==> config.mk <==
export PLATFORM = ihp-sg13g2
export DESIGN_NAME = axis_averager_sequencer
export DESIGN_NICKNAME = d
export VERILOG_FILES = /design/src/rtl/axis_averager_sequencer.sv
export SDC_FILE = /design/constraint.sdc
export NUM_CORES = 1
export LEC_CHECK = 0
export ABC_AREA = 1
export BUFFER_PORTS_ARGS = -buffer_cell sg13g2_buf_2
export CELL_PAD_IN_SITES_DETAIL_PLACEMENT = 1
export CELL_PAD_IN_SITES_GLOBAL_PLACEMENT = 1
export CORE_AREA = 24 24 204 136
export CTS_CLUSTER_SIZE = 6
export DETAILED_ROUTE_END_ITERATION = 10
export DIE_AREA = 0 0 228 160
export GPL_TIMING_DRIVEN = 0
export PLACE_DENSITY = 0.89
export REMOVE_ABC_BUFFERS = 1
export SETUP_SLACK_MARGIN = 0.02
export SYNTH_ARGS = -nofsm -noshare
export SYNTH_HDL_FRONTEND = slang
export SYNTH_SLANG_ARGS = --single-unit
==> constraint.sdc <==
create_clock -name aclk -period 2.35 [get_ports aclk]
set_input_delay 0.47 -clock aclk [delete_from_list [all_inputs] [get_ports aclk]]
set_output_delay 0.47 -clock aclk [all_outputs]
set_load 0.01 [all_outputs]
==> src/rtl/axis_averager_sequencer.sv <==
// -----------------------------------------------------------------------------
// axis_averager_sequencer
//
// Run controller placed in front of axis_complex_averager. It lines averaging
// runs up with upstream frame boundaries and holds the averager in reset
// between runs. It also latches the averaging depth for the length of a run,
// throws away the stale first result frame, and forwards only valid averaged
// frames downstream.
//
// Ports
//   aclk, aresetn      clock; asynchronous active-low reset (released
//                      synchronously inside the block)
//   cfg_start          one-cycle pulse that begins a run (acted on only in IDLE)
//   cfg_stop           one-cycle pulse that aborts a run
//   cfg_continuous     1 = continuous, 0 = single-shot; sampled at start
//   cfg_log_count      averaging depth N (2^N frames); clamped to
//                      LOG_COUNT_MAX and sampled at start
//   S_AXIS_*           upstream complex frames (imag upper, real lower half)
//   avg_aresetn        synchronous reset to the averager; high only in a run
//   avg_log_count      latched N for the averager
//   avg_s_*            stream into the averager slave port
//   avg_m_*            stream from the averager master port
//   O_AXIS_*           averaged frames that are forwarded downstream
//   sts_busy           high while the controller is not IDLE
//   sts_done           one-cycle pulse when a single-shot run completes
//   sts_result_count   count of forwarded result frames since start (wraps)
//   sts_log_count      N of the active or most recent run
//   dbg_state          current controller state (IDLE/ALIGN/RUN/STOPPING)
//
// Handshake rule for every stream: a beat transfers on a rising aclk edge
// where tvalid and tready are both high. A source holds tdata/tlast stable
// while tvalid is high and tready is low. tvalid never depends on tready.
// -----------------------------------------------------------------------------
module axis_averager_sequencer #(
  parameter int AXIS_TDATA_WIDTH = 32,
  parameter int LOG_COUNT_MAX    = 20
) (
  input  logic                        aclk,
  input  logic                        aresetn,

  input  logic                        cfg_start,
  input  logic                        cfg_stop,
  input  logic                        cfg_continuous,
  input  logic [4:0]                  cfg_log_count,

  input  logic [AXIS_TDATA_WIDTH-1:0] S_AXIS_tdata,
  input  logic                        S_AXIS_tvalid,
  output logic                        S_AXIS_tready,
  input  logic                        S_AXIS_tlast,

  output logic                        avg_aresetn,
  output logic [4:0]                  avg_log_count,

  output logic [AXIS_TDATA_WIDTH-1:0] avg_s_tdata,
  output logic                        avg_s_tvalid,
  input  logic                        avg_s_tready,

  input  logic [AXIS_TDATA_WIDTH-1:0] avg_m_tdata,
  input  logic                        avg_m_tvalid,
  input  logic                        avg_m_tlast,
  output logic                        avg_m_tready,

  output logic [AXIS_TDATA_WIDTH-1:0] O_AXIS_tdata,
  output logic                        O_AXIS_tvalid,
  input  logic                        O_AXIS_tready,
  output logic                        O_AXIS_tlast,

  output logic                        sts_busy,
  output logic                        sts_done,
  output logic [15:0]                 sts_result_count,
  output logic [4:0]                  sts_log_count,

  output logic [1:0]                  dbg_state
);

  // The frame counter has to hold 2^LOG_COUNT_MAX + 1.
  localparam int FW = LOG_COUNT_MAX + 2;
  localparam logic [FW-1:0] F_ONE = FW'(1);
  localparam logic [4:0]    N_MAX = 5'(LOG_COUNT_MAX);

  typedef enum logic [1:0] {
    IDLE     = 2'd0,
    ALIGN    = 2'd1,
    RUN      = 2'd2,
    STOPPING = 2'd3
  } state_t;

  state_t        state;
  logic [4:0]    n_q;
  logic          cont_q;
  logic [FW-1:0] f_cnt;
  logic          in_res;
  logic          fwd_q;

  // ---------------------------------------------------------------------------
  // Reset asserts immediately and releases only after two clean clock edges.
  // ---------------------------------------------------------------------------
  logic [1:0] rst_sync;
  logic       rst_n;

  always_ff @(posedge aclk or negedge aresetn) begin
    if (!aresetn) begin
      rst_sync <= 2'b00;
    end else begin
      rst_sync <= {rst_sync[0], 1'b1};
    end
  end

  assign rst_n = rst_sync[1];

  // ---------------------------------------------------------------------------
  // Combinational datapath steering
  // ---------------------------------------------------------------------------
  logic          active;
  logic          s_last_hs;
  logic          o_last_hs;
  logic          avg_m_hs;
  logic [FW-1:0] m_frames;
  logic [FW-1:0] f_sat;
  logic          f_full;
  logic          fwd_eff;
  logic          gate;
  logic [4:0]    n_clamped;

  assign n_clamped = (cfg_log_count > N_MAX) ? N_MAX : cfg_log_count;

  assign active    = (state == RUN) || (state == STOPPING);
  assign m_frames  = F_ONE << n_q;
  assign f_sat     = m_frames + F_ONE;
  assign f_full    = (f_cnt >= m_frames);

  // The forward decision is made once per result frame, at its first beat,
  // so that F rolling over mid-frame can never split a result frame.
  assign fwd_eff   = in_res ? fwd_q : f_full;
  assign gate      = (state == RUN) && fwd_eff;

  // Upstream: zero-latency passthrough during a run. Outside a run,
  // upstream is drained and its beats are dropped.
  assign avg_s_tdata   = S_AXIS_tdata;
  assign avg_s_tvalid  = active ? S_AXIS_tvalid : 1'b0;
  assign S_AXIS_tready = active ? avg_s_tready  : 1'b1;

  // Downstream: forward gated result frames; stale or unwanted ones are
  // sunk by holding avg_m_tready high.
  assign O_AXIS_tdata  = avg_m_tdata;
  assign O_AXIS_tlast  = avg_m_tlast;
  assign O_AXIS_tvalid = gate ? avg_m_tvalid  : 1'b0;
  assign avg_m_tready  = gate ? O_AXIS_tready : 1'b1;

  assign s_last_hs = S_AXIS_tvalid && S_AXIS_tready && S_AXIS_tlast;
  assign o_last_hs = O_AXIS_tvalid && O_AXIS_tready && O_AXIS_tlast;
  assign avg_m_hs  = avg_m_tvalid && avg_m_tready;

  // The averager is held in reset whenever no run is in progress.
  assign avg_aresetn   = active;
  assign avg_log_count = n_q;
  assign sts_log_count = n_q;
  assign sts_busy      = (state != IDLE);
  assign dbg_state     = state;

  // ---------------------------------------------------------------------------
  // Controller
  // ---------------------------------------------------------------------------
  always_ff @(posedge aclk or negedge rst_n) begin
    if (!rst_n) begin
      state            <= IDLE;
      n_q              <= 5'd0;
      cont_q           <= 1'b0;
      f_cnt            <= '0;
      in_res           <= 1'b0;
      fwd_q            <= 1'b0;
      sts_done         <= 1'b0;
      sts_result_count <= 16'd0;
    end else begin
      sts_done <= 1'b0;

      if (o_last_hs) begin
        sts_result_count <= sts_result_count + 16'd1;
      end

      // Track result-frame boundaries on the averager output.
      if (!active) begin
        in_res <= 1'b0;
        fwd_q  <= 1'b0;
      end else if (avg_m_hs) begin
        if (avg_m_tlast) begin
          in_res <= 1'b0;
        end else if (!in_res) begin
          in_res <= 1'b1;
          fwd_q  <= fwd_eff;
        end
      end

      case (state)
        IDLE: begin
          // A start that arrives together with a stop is ignored.
          if (cfg_start && !cfg_stop) begin
            state            <= ALIGN;
            n_q              <= n_clamped;
            cont_q           <= cfg_continuous;
            f_cnt            <= '0;
            sts_result_count <= 16'd0;
          end
        end

        ALIGN: begin
          f_cnt <= '0;
          if (cfg_stop) begin
            state <= IDLE;
          end else if (s_last_hs) begin
            state <= RUN;
          end
        end

        RUN: begin
          // F saturates one past the depth; from then on every result
          // frame is forwarded.
          if (s_last_hs && (f_cnt != f_sat)) begin
            f_cnt <= f_cnt + F_ONE;
          end
          // Single-shot completion takes priority over a simultaneous stop.
          if (!cont_q && s_last_hs && (f_cnt == m_frames)) begin
            state    <= IDLE;
            sts_done <= 1'b1;
          end else if (cfg_stop) begin
            state <= STOPPING;
          end
        end

        STOPPING: begin
          // Finish the frame in flight so the averager never sees a
          // truncated frame, then drop back to IDLE.
          if (s_last_hs) begin
            state <= IDLE;
          end
        end

        default: state <= IDLE;
      endcase
    end
  end

endmodule

---- Yosys cells after proc, flatten, opt, wreduce, memory -nomap -nowiden ----
Cells that the tools add are included.
word-level totals
  logic and storage cells ................. 76
  output and inout port bits .............. 100
  flip-flop bits (word level) ............. 51
  bits of input ports ..................... 80
cells by class
  $add $sub $neg .......................... 3
  equal/unequal tests ..................... 13
  multiplexer cells ....................... 28
  shift operators ......................... 1
  reductions and logical operators ........ 20
  order comparisons ....................... 2
operators by type and width
  cell                                                                     count
  22-bit one-hot mux with 3 select lines                                   1
  16-bit 2-to-1 mux                                                        3
  22-bit by 1-bit adder with 22-bit output, second input constant          2
  22-bit 2-to-1 mux                                                        2
  22-bit == test                                                           1
  22-bit >= comparator                                                     1
  22-bit inequality test                                                   1
  1-bit by 5-bit left shift with 22-bit output, first input constant       1
  16-bit by 1-bit adder with 16-bit output, second input constant          1
  1-bit 2-to-1 mux                                                         14
  2-bit 2-to-1 mux                                                         6
  1-bit logical AND                                                        10
  2-bit inequality test, second input constant                             4
  2-bit one-hot mux with 4 select lines                                    1
  3-bit AND reduction                                                      2
  5-bit greater-than comparator, second input constant                     1
  5-bit 2-to-1 mux                                                         1
  2-bit == test, second input constant                                     2
  2-bit by 1-bit inequality test with 1-bit output, second input constant  2
  4-bit AND reduction                                                      1
  3-bit by 2-bit inequality test with 1-bit output, second input constant  1
  3-bit inequality test, second input constant                             1
  3-bit nonzero test                                                       1
  2-bit by 1-bit == test with 1-bit output, second input constant          1
  5 further kinds                                                          6

---- Depth between registers and ports, before layout ----
Gate-level depths: netlist of run 1.
  word-level depth ........................ 10
  mapped depth ............................ 27
  mapped depth without buffers ............ 27

---- Worst setup path before layout of run 1 ----
Ideal clock, no wire load.
  kind .................................... register to register
  start ................................... register n_q[2] (netlist: avg_log_count[2])
  end ..................................... register sts_result_count[15]
  period minus slack after synthesis ...... 2,430 ps
  setup time .............................. 119 ps
  path buffers ............................ 0
  required time ........................... 2,231 ps
  setup slack ............................. -80 ps
  arrival time ............................ 2,311 ps
  stages on the path, launching flop included .. 24
  cells stage by stage .................... dfrbpq_1 nand3_1 o21ai_1 nand2_2 nor3_2 nand2_1 nand2_1 nand2_1 nand2_1 nand2_1 nand2_2 nand2_2 nand2_2 nand2_2 nand2_2 nand4_1 nor3_2 nand4_1 nor3_2 nand4_1 nor3_2 nand3_1 nand2b_2 nor2b_2
on the way
  cells in the longest elaborated chain, start to end .. 10
ends and longest elaborated chain
  element                                         line  source
  from (decl)                                     89    logic [4:0] n_q;
  from (signal assigned)                          199   n_q <= n_clamped;
  1-bit by 5-bit left shift with 22-bit output *  128   assign m_frames = F_ONE << n_q;
  22-bit >= comparator *                          130   assign f_full = (f_cnt >= m_frames);
  1-bit 2-to-1 mux *                              134   assign fwd_eff = in_res ? fwd_q : f_full;
  1-bit logical AND *                             135   assign gate = (state == RUN) && fwd_eff;
  1-bit 2-to-1 mux *                              147   assign O_AXIS_tvalid = gate ? avg_m_tvalid : 1'b0;
  1-bit logical AND * (2 in a row)                151   assign o_last_hs = O_AXIS_tvalid && O_AXIS_tready && O_AXIS_tlast;
  16-bit 2-to-1 mux *                             177   if (o_last_hs) begin
  16-bit 2-to-1 mux                               197   if (cfg_start && !cfg_stop) begin
  16-bit 2-to-1 mux *                             194   case (state)
  to (signal assigned)                            178   sts_result_count <= sts_result_count + 16'd1;
  to (decl)                                       70    output logic [15:0] sts_result_count,
Mark *: on every way between the ends. The rest lies on a longest branch, timed or not.
A chain may end at the register's enable or synchronous reset.

---- Final worst setup path of run 1 ----
  start ................................... register n_q[2] (netlist: avg_log_count[2])
  end ..................................... register f_cnt[12]
on the way
  cells in the longest elaborated chain, start to end .. 6
ends and longest elaborated chain
  element                                                            line  source
  1-bit by 5-bit left shift with 22-bit output                       128
  22-bit by 1-bit adder with 22-bit output                           129   assign f_sat = m_frames + F_ONE;
  22-bit inequality test                                             218   if (s_last_hs && (f_cnt != f_sat)) begin
  1-bit logical AND                                                  218
  2-bit by 1-bit inequality test with 1-bit output (no source line)  --
  3-bit AND reduction (no source line)                               --
  to (signal assigned)                                               219   f_cnt <= f_cnt + F_ONE;
  to (decl)                                                          91    logic [FW-1:0] f_cnt;
Every way passes these cells.

==> flow_metrics.tcl, run 1 <==
set metrics [dict create \
    cts_buffers 9 \
    synth_area_mm2 0.006124 \
    synthCells 496 \
    critical-path-slowest-cell "dfrbpq_2" \
    period_share 1.157 \
    period_minus_slack_ns 2.720 \
    skew_ns 0.003912 \
    outcome "finished with violations" \
    final_nets 666 \
    p_leak_nw 682.4 \
    synth_cell_types 28 \
    cp_common_cell "nor3_2" \
    finalWorstSetupSlack_ns -0.3697 \
    wl_metal2_mm 9.683 \
    required_ns 2.41 \
    clkTransAtPathRegs_ns 0.03 \
    cts_root_buf "buf_8" \
    portBuffers 51 \
    place_inst 491 \
    vias 3807 \
    row_count 28 \
    syn_avg_cell_area_um2 12.35 \
    worstReg2RegStart "avg_log_count[2]$_DFFE_PN0P_" \
    path_class "flip-flop to flip-flop" \
    ys_seq_area_frac 0.4080 \
    dr.max_layer_used "Metal5" \
    setup_viol 21 \
    hold_end "rst_sync[1]$_DFF_PN0_" \
    die_area_mm2 0.03648 \
    drt_iter0_drc 192 \
    wl_mm 21.74 \
    syn_to_final_growth_pct 26.10 \
    drv_fanout 0 \
    final_cell_mix "buf_1 (71), buf_2 (65), inv_1 (60), nor2_1 (45), dfrbpq_1 (43)" \
    synthDominantCellAreaShare 0.4080 \
    violations "setup timing" \
    stdcell_count 589 \
    cts.htree.levels 3 \
    initial_core_util 0.3214 \
    slew_violations 0 \
    p_per_area_mw_per_mm2 436.4 \
    n_tap_cell 0 \
    clock-sinks 51 \
    cts_hold_buffers 0 \
    rsz0062_at_grt "true" \
    avgRoutedWirePerCell_um 36.92 \
    gp_congestion 0.5351 \
    hp-class "flip-flop to flip-flop" \
    wl_metal4_um 873 \
    place_ws_ns -0.8094 \
    grt_pass1_wl_mm 29.15 \
    crit_path_end_kind "flip-flop" \
    drtPass1Iterations 4 \
    vdd_drop_max_v 0.007827 \
    holdPathStages 0 \
    grt_max_degree 9 \
    grt_use_total 0.07271 \
    insertedDiodeCount 0 \
    reg2reg_slack_ns -0.37 \
    clock_latency_ns 0.18 \
    grt-ovfl-total 0 \
    critPathMaxFanout 4 \
    cp_data_arrival_time_ns 2.78 \
    dpl.hpwl_mm 15.30 \
    yosysTopAreaCell "dfrbpq_1" \
    max_stage_delay_ns 0.19 \
    cts_tree "done" \
    ys.flop_type "dfrbpq_1" \
    io_pins 180 \
    max_freq_mhz 367.7 \
    drcViolationCount 0 \
    slew_headroom 0.8328 \
    drive_above_1_share 0.3650 \
    reg2reg_to "f_cnt[12]$_DFFE_PN0P_" \
    drv_cap 0 \
    hold_viol 0 \
    clk_path_buf_depth 2 \
    final_common_cell "buf_1" \
    worstMarginPinSlew_ns 0.4193 \
    ys.warnings.count 1 \
    cp-start-kind "flip-flop" \
    die_w_um 228 \
    ys_ff_latch 51 \
    hp-start "rst_sync[0]$_DFF_PN0_" \
    core_region_area_mm2 0.01905 \
    reg2reg_depth 28 \
    ant_nets 0 \
    metal3_length_mm 9.575 \
    antenna_found_initial 0 \
    grt_pass1_vias 3808 \
    synthTopCellsByArea "dfrbpq_1 (41%), buf_1 (8.9%), nor2_1 (8.1%), nand2_1 (6.2%), inv_1 (6.0%)" \
    drt-vias-per-instance 6.463 \
    die_h_um 160 \
]
-- metrics by stage --
| step | setup TNS [ns] | util | hold WS (ns) | instance area (µm²) | power, mW |
|---|---|---|---|---|---|
| after global routing | -9.504 | 0.4053 | 0.1990 | 7722 | 3.569 |
| after floorplan | -0.2595 | - | 0.1836 | 5579 | 1.916 |
| final | -3.983 | 0.4053 | 0.1944 | 7722 | 3.370 |
| after global placement | -5.581 | 0.3171 | 0.1878 | 6042 | 2.195 |
| after CTS | -4.051 | 0.3843 | 0.1958 | 7321 | 3.291 |
| after detailed placement | -11.31 | 0.3244 | 0.1872 | 6180 | 2.297 |
-- report_power, final --
part           internal, mW  total [mW]  switching [mW]
registers              1.32        1.40          0.0781
clock network         0.289       0.521           0.232
logic                 0.646        1.45           0.806
-- synth_stat cells, types with 4 or more instances --
| cell type | number |
|---|---|
| buf_1 | 75 |
| inv_1 | 68 |
| nor2_1 | 68 |
| nand2_1 | 52 |
| dfrbpq_1 | 51 |
| nor3_1 | 34 |
| o21ai_1 | 29 |
| nand3_1 | 27 |
| a21oi_1 | 17 |
| a22oi_1 | 9 |
| nor3_2 | 9 |
| nand4_1 | 8 |
| nand3b_1 | 7 |
| nor2_2 | 7 |
| and2_1 | 6 |
| nand2_2 | 6 |
| inv_2 | 5 |
| and3_1 | 4 |
-- layer usage --
| layer | global-route usage | vias up |
|---|---|---|
| Metal1 | - | 1749 |
| Metal2 | 0.1440 | 1823 |
| Metal3 | 0.1213 | 161 |
| Metal4 | 0.003102 | 74 |
| Metal5 | 0.02206 | - |
-- repair_timing --
item	4_1_cts	5_1_grt
pin swaps	33	47
setup buffers	97	87
setup endpoints to repair	37	43
resized for setup	74	70
-- cell type report --
class	instances	area, µm²
fillers	1435	11330
multi-input cells	294	2970
flip-flops and latches	51	2513
repair buffers	154	1511
inverters	75	480.8
clock buffers	9	212.3
clock inverters	5	27.22
tie cells	1	7.258
-- cell families after synthesis --
logic type	count (synthesis)	synth area share
flops	51	0.4080
other cells	1	0.001185
buf+inv	150	0.1588
xor+xnor	2	0.004741
compound gates	56	0.08617
simple gates	235	0.3381
mux	1	0.002963
-- state kept, by name, indices dropped and copies added (netlist names) --
register / cells
cont_q: 1
avg_log_count: 5
f_cnt: 22
dbg_state: 2
in_res: 1
sts_done: 1
rst_sync: 2
fwd_q: 1
sts_result_count: 16
-- worst max-delay path by stage --
stage	start	endpoint	slack, ns	cells after the start
finish	avg_log_count[2]$_DFFE_PN0P_	f_cnt[12]$_DFFE_PN0P_	-0.37	28
global route	avg_log_count[2]$_DFFE_PN0P_	f_cnt[12]$_DFFE_PN0P_	-0.59	28
global placement	avg_log_count[2]$_DFFE_PN0P_	sts_result_count[14]$_DFF_PN0_	-0.58	20
detailed placement	avg_log_count[2]$_DFFE_PN0P_	f_cnt[12]$_DFFE_PN0P_	-0.81	25
CTS	avg_log_count[1]$_DFFE_PN0P_	sts_result_count[15]$_DFF_PN0_	-0.35	26
floorplan	avg_log_count[2]$_DFFE_PN0P_	sts_result_count[15]$_DFF_PN0_	-0.11	23
-- worst max-delay path: cells and delay by family (launching register included) --
family / cells / cell delay [ns]
buffers and inverters: 7 / 0.52
and+or+nand+nor: 21 / 1.87
DFF: 1 / 0.19
Note: power is estimated with default switching activity, not from simulation.
==> run 2, diff against run 1 <==
--- a/config.mk
+++ b/config.mk
@@ -9,10 +9,10 @@
 export BUFFER_PORTS_ARGS = -buffer_cell sg13g2_buf_2
 export CELL_PAD_IN_SITES_DETAIL_PLACEMENT = 1
 export CELL_PAD_IN_SITES_GLOBAL_PLACEMENT = 1
-export CORE_AREA = 24 24 204 136
+export CORE_AREA = 20 20 200 132
 export CTS_CLUSTER_SIZE = 6
 export DETAILED_ROUTE_END_ITERATION = 10
-export DIE_AREA = 0 0 228 160
+export DIE_AREA = 0 0 220 152
 export GPL_TIMING_DRIVEN = 0
 export PLACE_DENSITY = 0.89
 export REMOVE_ABC_BUFFERS = 1
==> flow_metrics.tcl, run 2 (synthesis results as in run 1) <==
set metrics [dict create \
    outcome "finished with violations" \
    violations "setup timing" \
    cts.htree.levels 3 \
    hp-class "flip-flop to flip-flop" \
    place_inst 491 \
    final_cell_mix "buf_1 (79), inv_1 (63), buf_2 (63), nor2_1 (49), dfrbpq_1 (43)" \
    cp-start-kind "flip-flop" \
    vdd_drop_max_v 0.008108 \
    clk_path_buf_depth 2 \
    avgRoutedWirePerCell_um 38.15 \
    drcViolationCount 0 \
    power_switching_mw 1.190 \
    p_int_mw 2.310 \
    row_count 28 \
    ant_nets 0 \
    cp_data_arrival_time_ns 2.94 \
    slew_headroom 0.8500 \
    worstMarginPinSlew_ns 0.3760 \
    skew_ns 0.005721 \
    n_tap_cell 0 \
    cts_hold_buffers 0 \
    io_pins 180 \
    setup_viol 25 \
    grt_use_total 0.08034 \
    drive_above_1_share 0.3540 \
    critical-path-slowest-cell "dfrbpq_2" \
    max_freq_mhz 347.8 \
    final_common_cell "buf_1" \
    initial_core_util 0.3223 \
    path_class "flip-flop to flip-flop" \
    die_w_um 220 \
    largest_reg_flops 22 \
    antenna_found_initial 0 \
    power_mw 3.501 \
    cp_common_cell "nand2_2" \
    p_per_area_mw_per_mm2 445.3 \
    rsz0062_at_grt "true" \
    p_comb_frac 0.449 \
    n_fill_cell 1400 \
    portBuffers 51 \
    fin_util 0.4139 \
    p_leak_nw 676.5 \
    crit_path_end_kind "flip-flop" \
    power_frac_seq 0.400 \
    cts_tree "done" \
    insertedDiodeCount 0 \
    cts_buffers 9 \
    design_area_mm2 0.007864 \
    pwr-share-clk 0.151 \
    grt_pass1_vias 3934 \
    dpl.hpwl_mm 15.04 \
    clock-sinks 51 \
    clock_latency_ns 0.18 \
    period_minus_slack_ns 2.875 \
    drt-vias-per-instance 6.611 \
    finalWorstSetupSlack_ns -0.5251 \
    slew_violations 0 \
    core_region_area_mm2 0.01900 \
    drv_cap 0 \
    largest-register "f_cnt" \
    drtPass1Iterations 4 \
    stdcell_count 596 \
    vias 3940 \
    die_h_um 152 \
    hold_viol 0 \
    clkTransAtPathRegs_ns 0.03 \
    die_area_mm2 0.03344 \
    switching_share 0.3400 \
    cts_root_buf "buf_8" \
    wl_mm 22.74 \
    grt-ovfl-total 0 \
    syn_to_final_growth_pct 28.41 \
    post_dp_cell_area_mm2 0.006180 \
    drt_iter0_drc 243 \
    critPathMaxFanout 6 \
    max_stage_delay_ns 0.19 \
    final_nets 673 \
    period_share 1.223 \
    grt_pass1_wl_mm 29.86 \
    grt_max_degree 9 \
    gp_congestion 0.5218 \
    drv_fanout 0 \
    required_ns 2.41 \
]
[run 2: changes by cell type in the layout (fill, tap and decap cells not counted), sizes merged]
cell	previous run	this run
buf	163	170
[run 2: worst paths after layout]
kind,startpoint,end,slack (ns),cells past startpoint
min reg2reg,rst_sync[0]$_DFF_PN0_,rst_sync[1]$_DFF_PN0_,0.20,0
min,rst_sync[0]$_DFF_PN0_,rst_sync[1]$_DFF_PN0_,0.20,0
max reg2reg,avg_log_count[2]$_DFFE_PN0P_,sts_result_count[15]$_DFF_PN0_,-0.53,29
max in group asynchronous,rst_sync[1]$_DFF_PN0_,f_cnt[4]$_DFFE_PN0P_,1.50,2
min in group asynchronous,aresetn,rst_sync[0]$_DFF_PN0_,0.46,1
max,avg_log_count[2]$_DFFE_PN0P_,sts_result_count[15]$_DFF_PN0_,-0.53,29
[run 2: per-stage QoR]
stage               setup TNS [ns]  setup slack [ns]  hold WS (ns)
floorplan                  -0.2595           -0.1102        0.1836
global placement            -5.968           -0.6023        0.1868
detailed placement          -10.99           -0.8142        0.1891
CTS                         -2.875           -0.3332        0.1984
global route                -11.68           -0.7543        0.2048
finish                      -6.288           -0.5251        0.1977
[run 2: final cells by class]
class                      instances  area (µm²)  area share
tie                                1       7.258   0.0009229
clock inverter                     5       27.22    0.003461
multi-input combinational        294        2970      0.3777
clock buffer                       9       212.3     0.02700
timing repair buffer             161        1631      0.2074
inverter                          75       502.6     0.06391
sequential                        51        2513      0.3196
[run 2: repair_timing]
item,in CTS,in global routing
pin swaps,42,33
gates resized for setup,88,58
endpoints found under the setup margin,35,39
setup buffers,87,56
cloned,0,0
[run 2: metal layers]
| metal | GRT usage | routed length, µm | vias to the layer above |
|---|---|---|---|
| Metal5 | 0.02307 | 1584 | - |
| Metal2 | 0.1582 | 10050 | 1855 |
| Metal4 | 0.007463 | 1447 | 90 |
| Metal1 | - | - | 1770 |
| Metal3 | 0.1330 | 9655 | 225 |
[run 2: worst max-delay path, delay by kind of cell (launching register included)]
family	cells	cell delay (ns)
flops	1	0.19
simple gates	24	2.03
buf+inv	5	0.51
[run 2: power groups by stage]
stage,registers (mW),logic [mW],clock network (mW)
2_1_floorplan,1.42,0.495,0
6_report,1.40,1.57,0.528
3_5_place_dp,1.41,0.881,0
5_1_grt,1.41,1.66,0.558
4_1_cts,1.39,1.29,0.525
3_3_place_gp,1.42,0.766,0
==> run 3, diff against run 2 <==
--- a/config.mk
+++ b/config.mk
@@ -9,12 +9,12 @@
 export BUFFER_PORTS_ARGS = -buffer_cell sg13g2_buf_2
 export CELL_PAD_IN_SITES_DETAIL_PLACEMENT = 1
 export CELL_PAD_IN_SITES_GLOBAL_PLACEMENT = 1
-export CORE_AREA = 20 20 200 132
+export CORE_AREA = 20 20 192 127
 export CTS_CLUSTER_SIZE = 6
 export DETAILED_ROUTE_END_ITERATION = 10
-export DIE_AREA = 0 0 220 152
+export DIE_AREA = 0 0 212 147
 export GPL_TIMING_DRIVEN = 0
-export PLACE_DENSITY = 0.89
+export PLACE_DENSITY = 0.93
 export REMOVE_ABC_BUFFERS = 1
 export SETUP_SLACK_MARGIN = 0.02
 export SYNTH_ARGS = -nofsm -noshare
==> constraint.sdc (replaced) <==
create_clock -name aclk -period 2.85 [get_ports aclk]
set_input_delay 0.57 -clock aclk [delete_from_list [all_inputs] [get_ports aclk]]
set_output_delay 0.57 -clock aclk [all_outputs]
set_load 0.01 [all_outputs]
==> flow_metrics.tcl, run 3 (synthesis results as in run 1) <==
set metrics [dict create \
    outcome "finished with violations" \
    violations "setup timing" \
    cts_tree "done" \
    core_region_area_mm2 0.01754 \
    clkTransAtPathRegs_ns 0.03 \
    drive_above_1_share 0.2443 \
    path_class "flip-flop to flip-flop" \
    drtPass1Iterations 4 \
    vias 3725 \
    n_fill_cell 1339 \
    hold_end "rst_sync[1]$_DFF_PN0_" \
    final_cell_mix "inv_1 (72), buf_1 (70), nor2_1 (65), buf_2 (57), dfrbpq_1 (46)" \
    die_h_um 147 \
    cts_hold_buffers 0 \
    max_freq_mhz 350.0 \
    portBuffers 51 \
    period_minus_slack_ns 2.858 \
    insertedDiodeCount 0 \
    cts.htree.levels 3 \
    cp-start-kind "flip-flop" \
    grt_max_degree 9 \
    syn_to_final_growth_pct 16.36 \
    reg2reg_depth 24 \
    p_leak_nw 615.8 \
    final_nets 646 \
    wl_metal4_mm 1.083 \
    required_ns 2.91 \
    cts_root_buf "buf_8" \
    hp-class "flip-flop to flip-flop" \
    holdPathStages 0 \
    p_per_area_mw_per_mm2 355.9 \
    n_tap_cell 0 \
    metal3_length_mm 9.117 \
    drt-vias-per-instance 6.547 \
    vdd_drop_max_v 0.006180 \
    grt_pass1_vias 3702 \
    grt_pass1_wl_mm 27.71 \
    slew_violations 0 \
    design_area_mm2 0.007125 \
    ant_nets 0 \
    wl_metal2_mm 8.869 \
    initial_core_util 0.3492 \
    largest-register "f_cnt" \
    hp-start "rst_sync[0]$_DFF_PN0_" \
    period_share 1.003 \
    slew_headroom 0.8575 \
    drt_iter0_drc 211 \
    finalWorstSetupSlack_ns -0.007524 \
    grt-ovfl-total 0 \
    largest_reg_flops 22 \
    clock-sinks 51 \
    io_pins 180 \
    hold_viol 0 \
    drcViolationCount 0 \
    worstReg2RegStart "avg_log_count[2]$_DFFE_PN0P_" \
    fin_util 0.4063 \
    worstMarginPinSlew_ns 0.3573 \
    clk_path_buf_depth 2 \
    dpl.hpwl_mm 15.26 \
    antenna_found_initial 0 \
    wl_mm 20.71 \
    clock_latency_ns 0.18 \
    avgRoutedWirePerCell_um 36.40 \
    rsz0062_at_grt "true" \
    gp_congestion 0.5406 \
    die_w_um 212 \
    post_dp_cell_area_mm2 0.006187 \
    row_count 27 \
    skew_ns 0.002966 \
    crit_path_end_kind "flip-flop" \
    cts_buffers 9 \
    cp_data_arrival_time_ns 2.92 \
    critPathMaxFanout 6 \
    die_area_mm2 0.03116 \
    reg2reg_to "sts_result_count[15]$_DFF_PN0_" \
    grt_use_total 0.08119 \
    reg2reg_slack_ns -0.008 \
    setup_viol 1 \
    drv_fanout 0 \
    drv_cap 0 \
    final_common_cell "inv_1" \
]
## run 3: cell types whose count changed in the layout (fill, tap and decap cells not counted), sizes merged
cell	before	now
buf	170	143
## run 3: worst max path at each step
stage                                      start                             end  slack, ns  cells after the start
floorplan           avg_log_count[2]$_DFFE_PN0P_  sts_result_count[15]$_DFF_PN0_       0.39                     23
global placement    avg_log_count[2]$_DFFE_PN0P_  sts_result_count[15]$_DFF_PN0_      -0.04                     20
detailed placement  avg_log_count[2]$_DFFE_PN0P_  sts_result_count[15]$_DFF_PN0_      -0.39                     24
CTS                 avg_log_count[2]$_DFFE_PN0P_  sts_result_count[15]$_DFF_PN0_       0.02                     26
global route        avg_log_count[2]$_DFFE_PN0P_  sts_result_count[15]$_DFF_PN0_      -0.24                     24
finish              avg_log_count[2]$_DFFE_PN0P_  sts_result_count[15]$_DFF_PN0_     -0.008                     24
## run 3: area by class of cell
| cell class | count | area (µm²) | area share |
|---|---|---|---|
| clock buffers | 9 | 212.3 | 0.02979 |
| flip-flops and latches | 51 | 2508 | 0.3519 |
| tie cells | 1 | 7.258 | 0.001019 |
| multi-input cells | 294 | 2765 | 0.3881 |
| repair buffers | 134 | 1172 | 0.1645 |
| clock inverters | 5 | 27.22 | 0.003820 |
| inverters | 75 | 433.6 | 0.06086 |
## run 3: through the flow
stage               power, mW  setup TNS [ns]  hold WS [ns]  setup WS (ns)  instances
finish                  2.536       -0.007524        0.1971      -0.007524        569
global placement        1.803        -0.07955        0.1891       -0.03988        472
floorplan               1.580               0        0.1836         0.3898        421
detailed placement      1.893          -1.732        0.1918        -0.3884        492
global route            2.663          -1.724        0.2043        -0.2408        569
CTS                     2.376               0        0.2004        0.02057        531
## run 3: layer usage
layer   share of wire  track usage  vias to the layer above
Metal5          0.079      0.02601                        -
Metal4          0.052     0.004026                       80
Metal3           0.44       0.1370                      177
Metal2           0.43       0.1566                     1759
Metal1              -            -                     1709
## run 3: power breakdown
group	internal [mW]	total (mW)	switching, mW
combinational	0.373	0.954	0.581
clock	0.238	0.432	0.193
sequential	1.08	1.15	0.0657
## run 3: critical path, cell delays in order (launching register included)
cell	delay, ns
dfrbpq_2	0.19
buf_8	0.08
nand3_1	0.10
buf_4	0.11
nor2_2	0.09
nor2_2	0.05
nor2_2	0.05
nand4_1	0.21
nor3_2	0.17
and2_2	0.15
nand2_2	0.05
nand2_2	0.04
nand2_2	0.05
nand2_2	0.05
nand4_1	0.17
nor3_2	0.12
nand4_1	0.11
buf_2	0.12
nor3_2	0.11
nand4_1	0.11
buf_2	0.11
nor3_2	0.16
nand3_1	0.18
nand2b_2	0.05
nor2b_2	0.10
## run 3: timing repair
action                     in CTS  in global routing
setup endpoints to repair      11                 15
setup buffers                  25                 42
resized for setup              13                 35
pin swaps                      12                 28
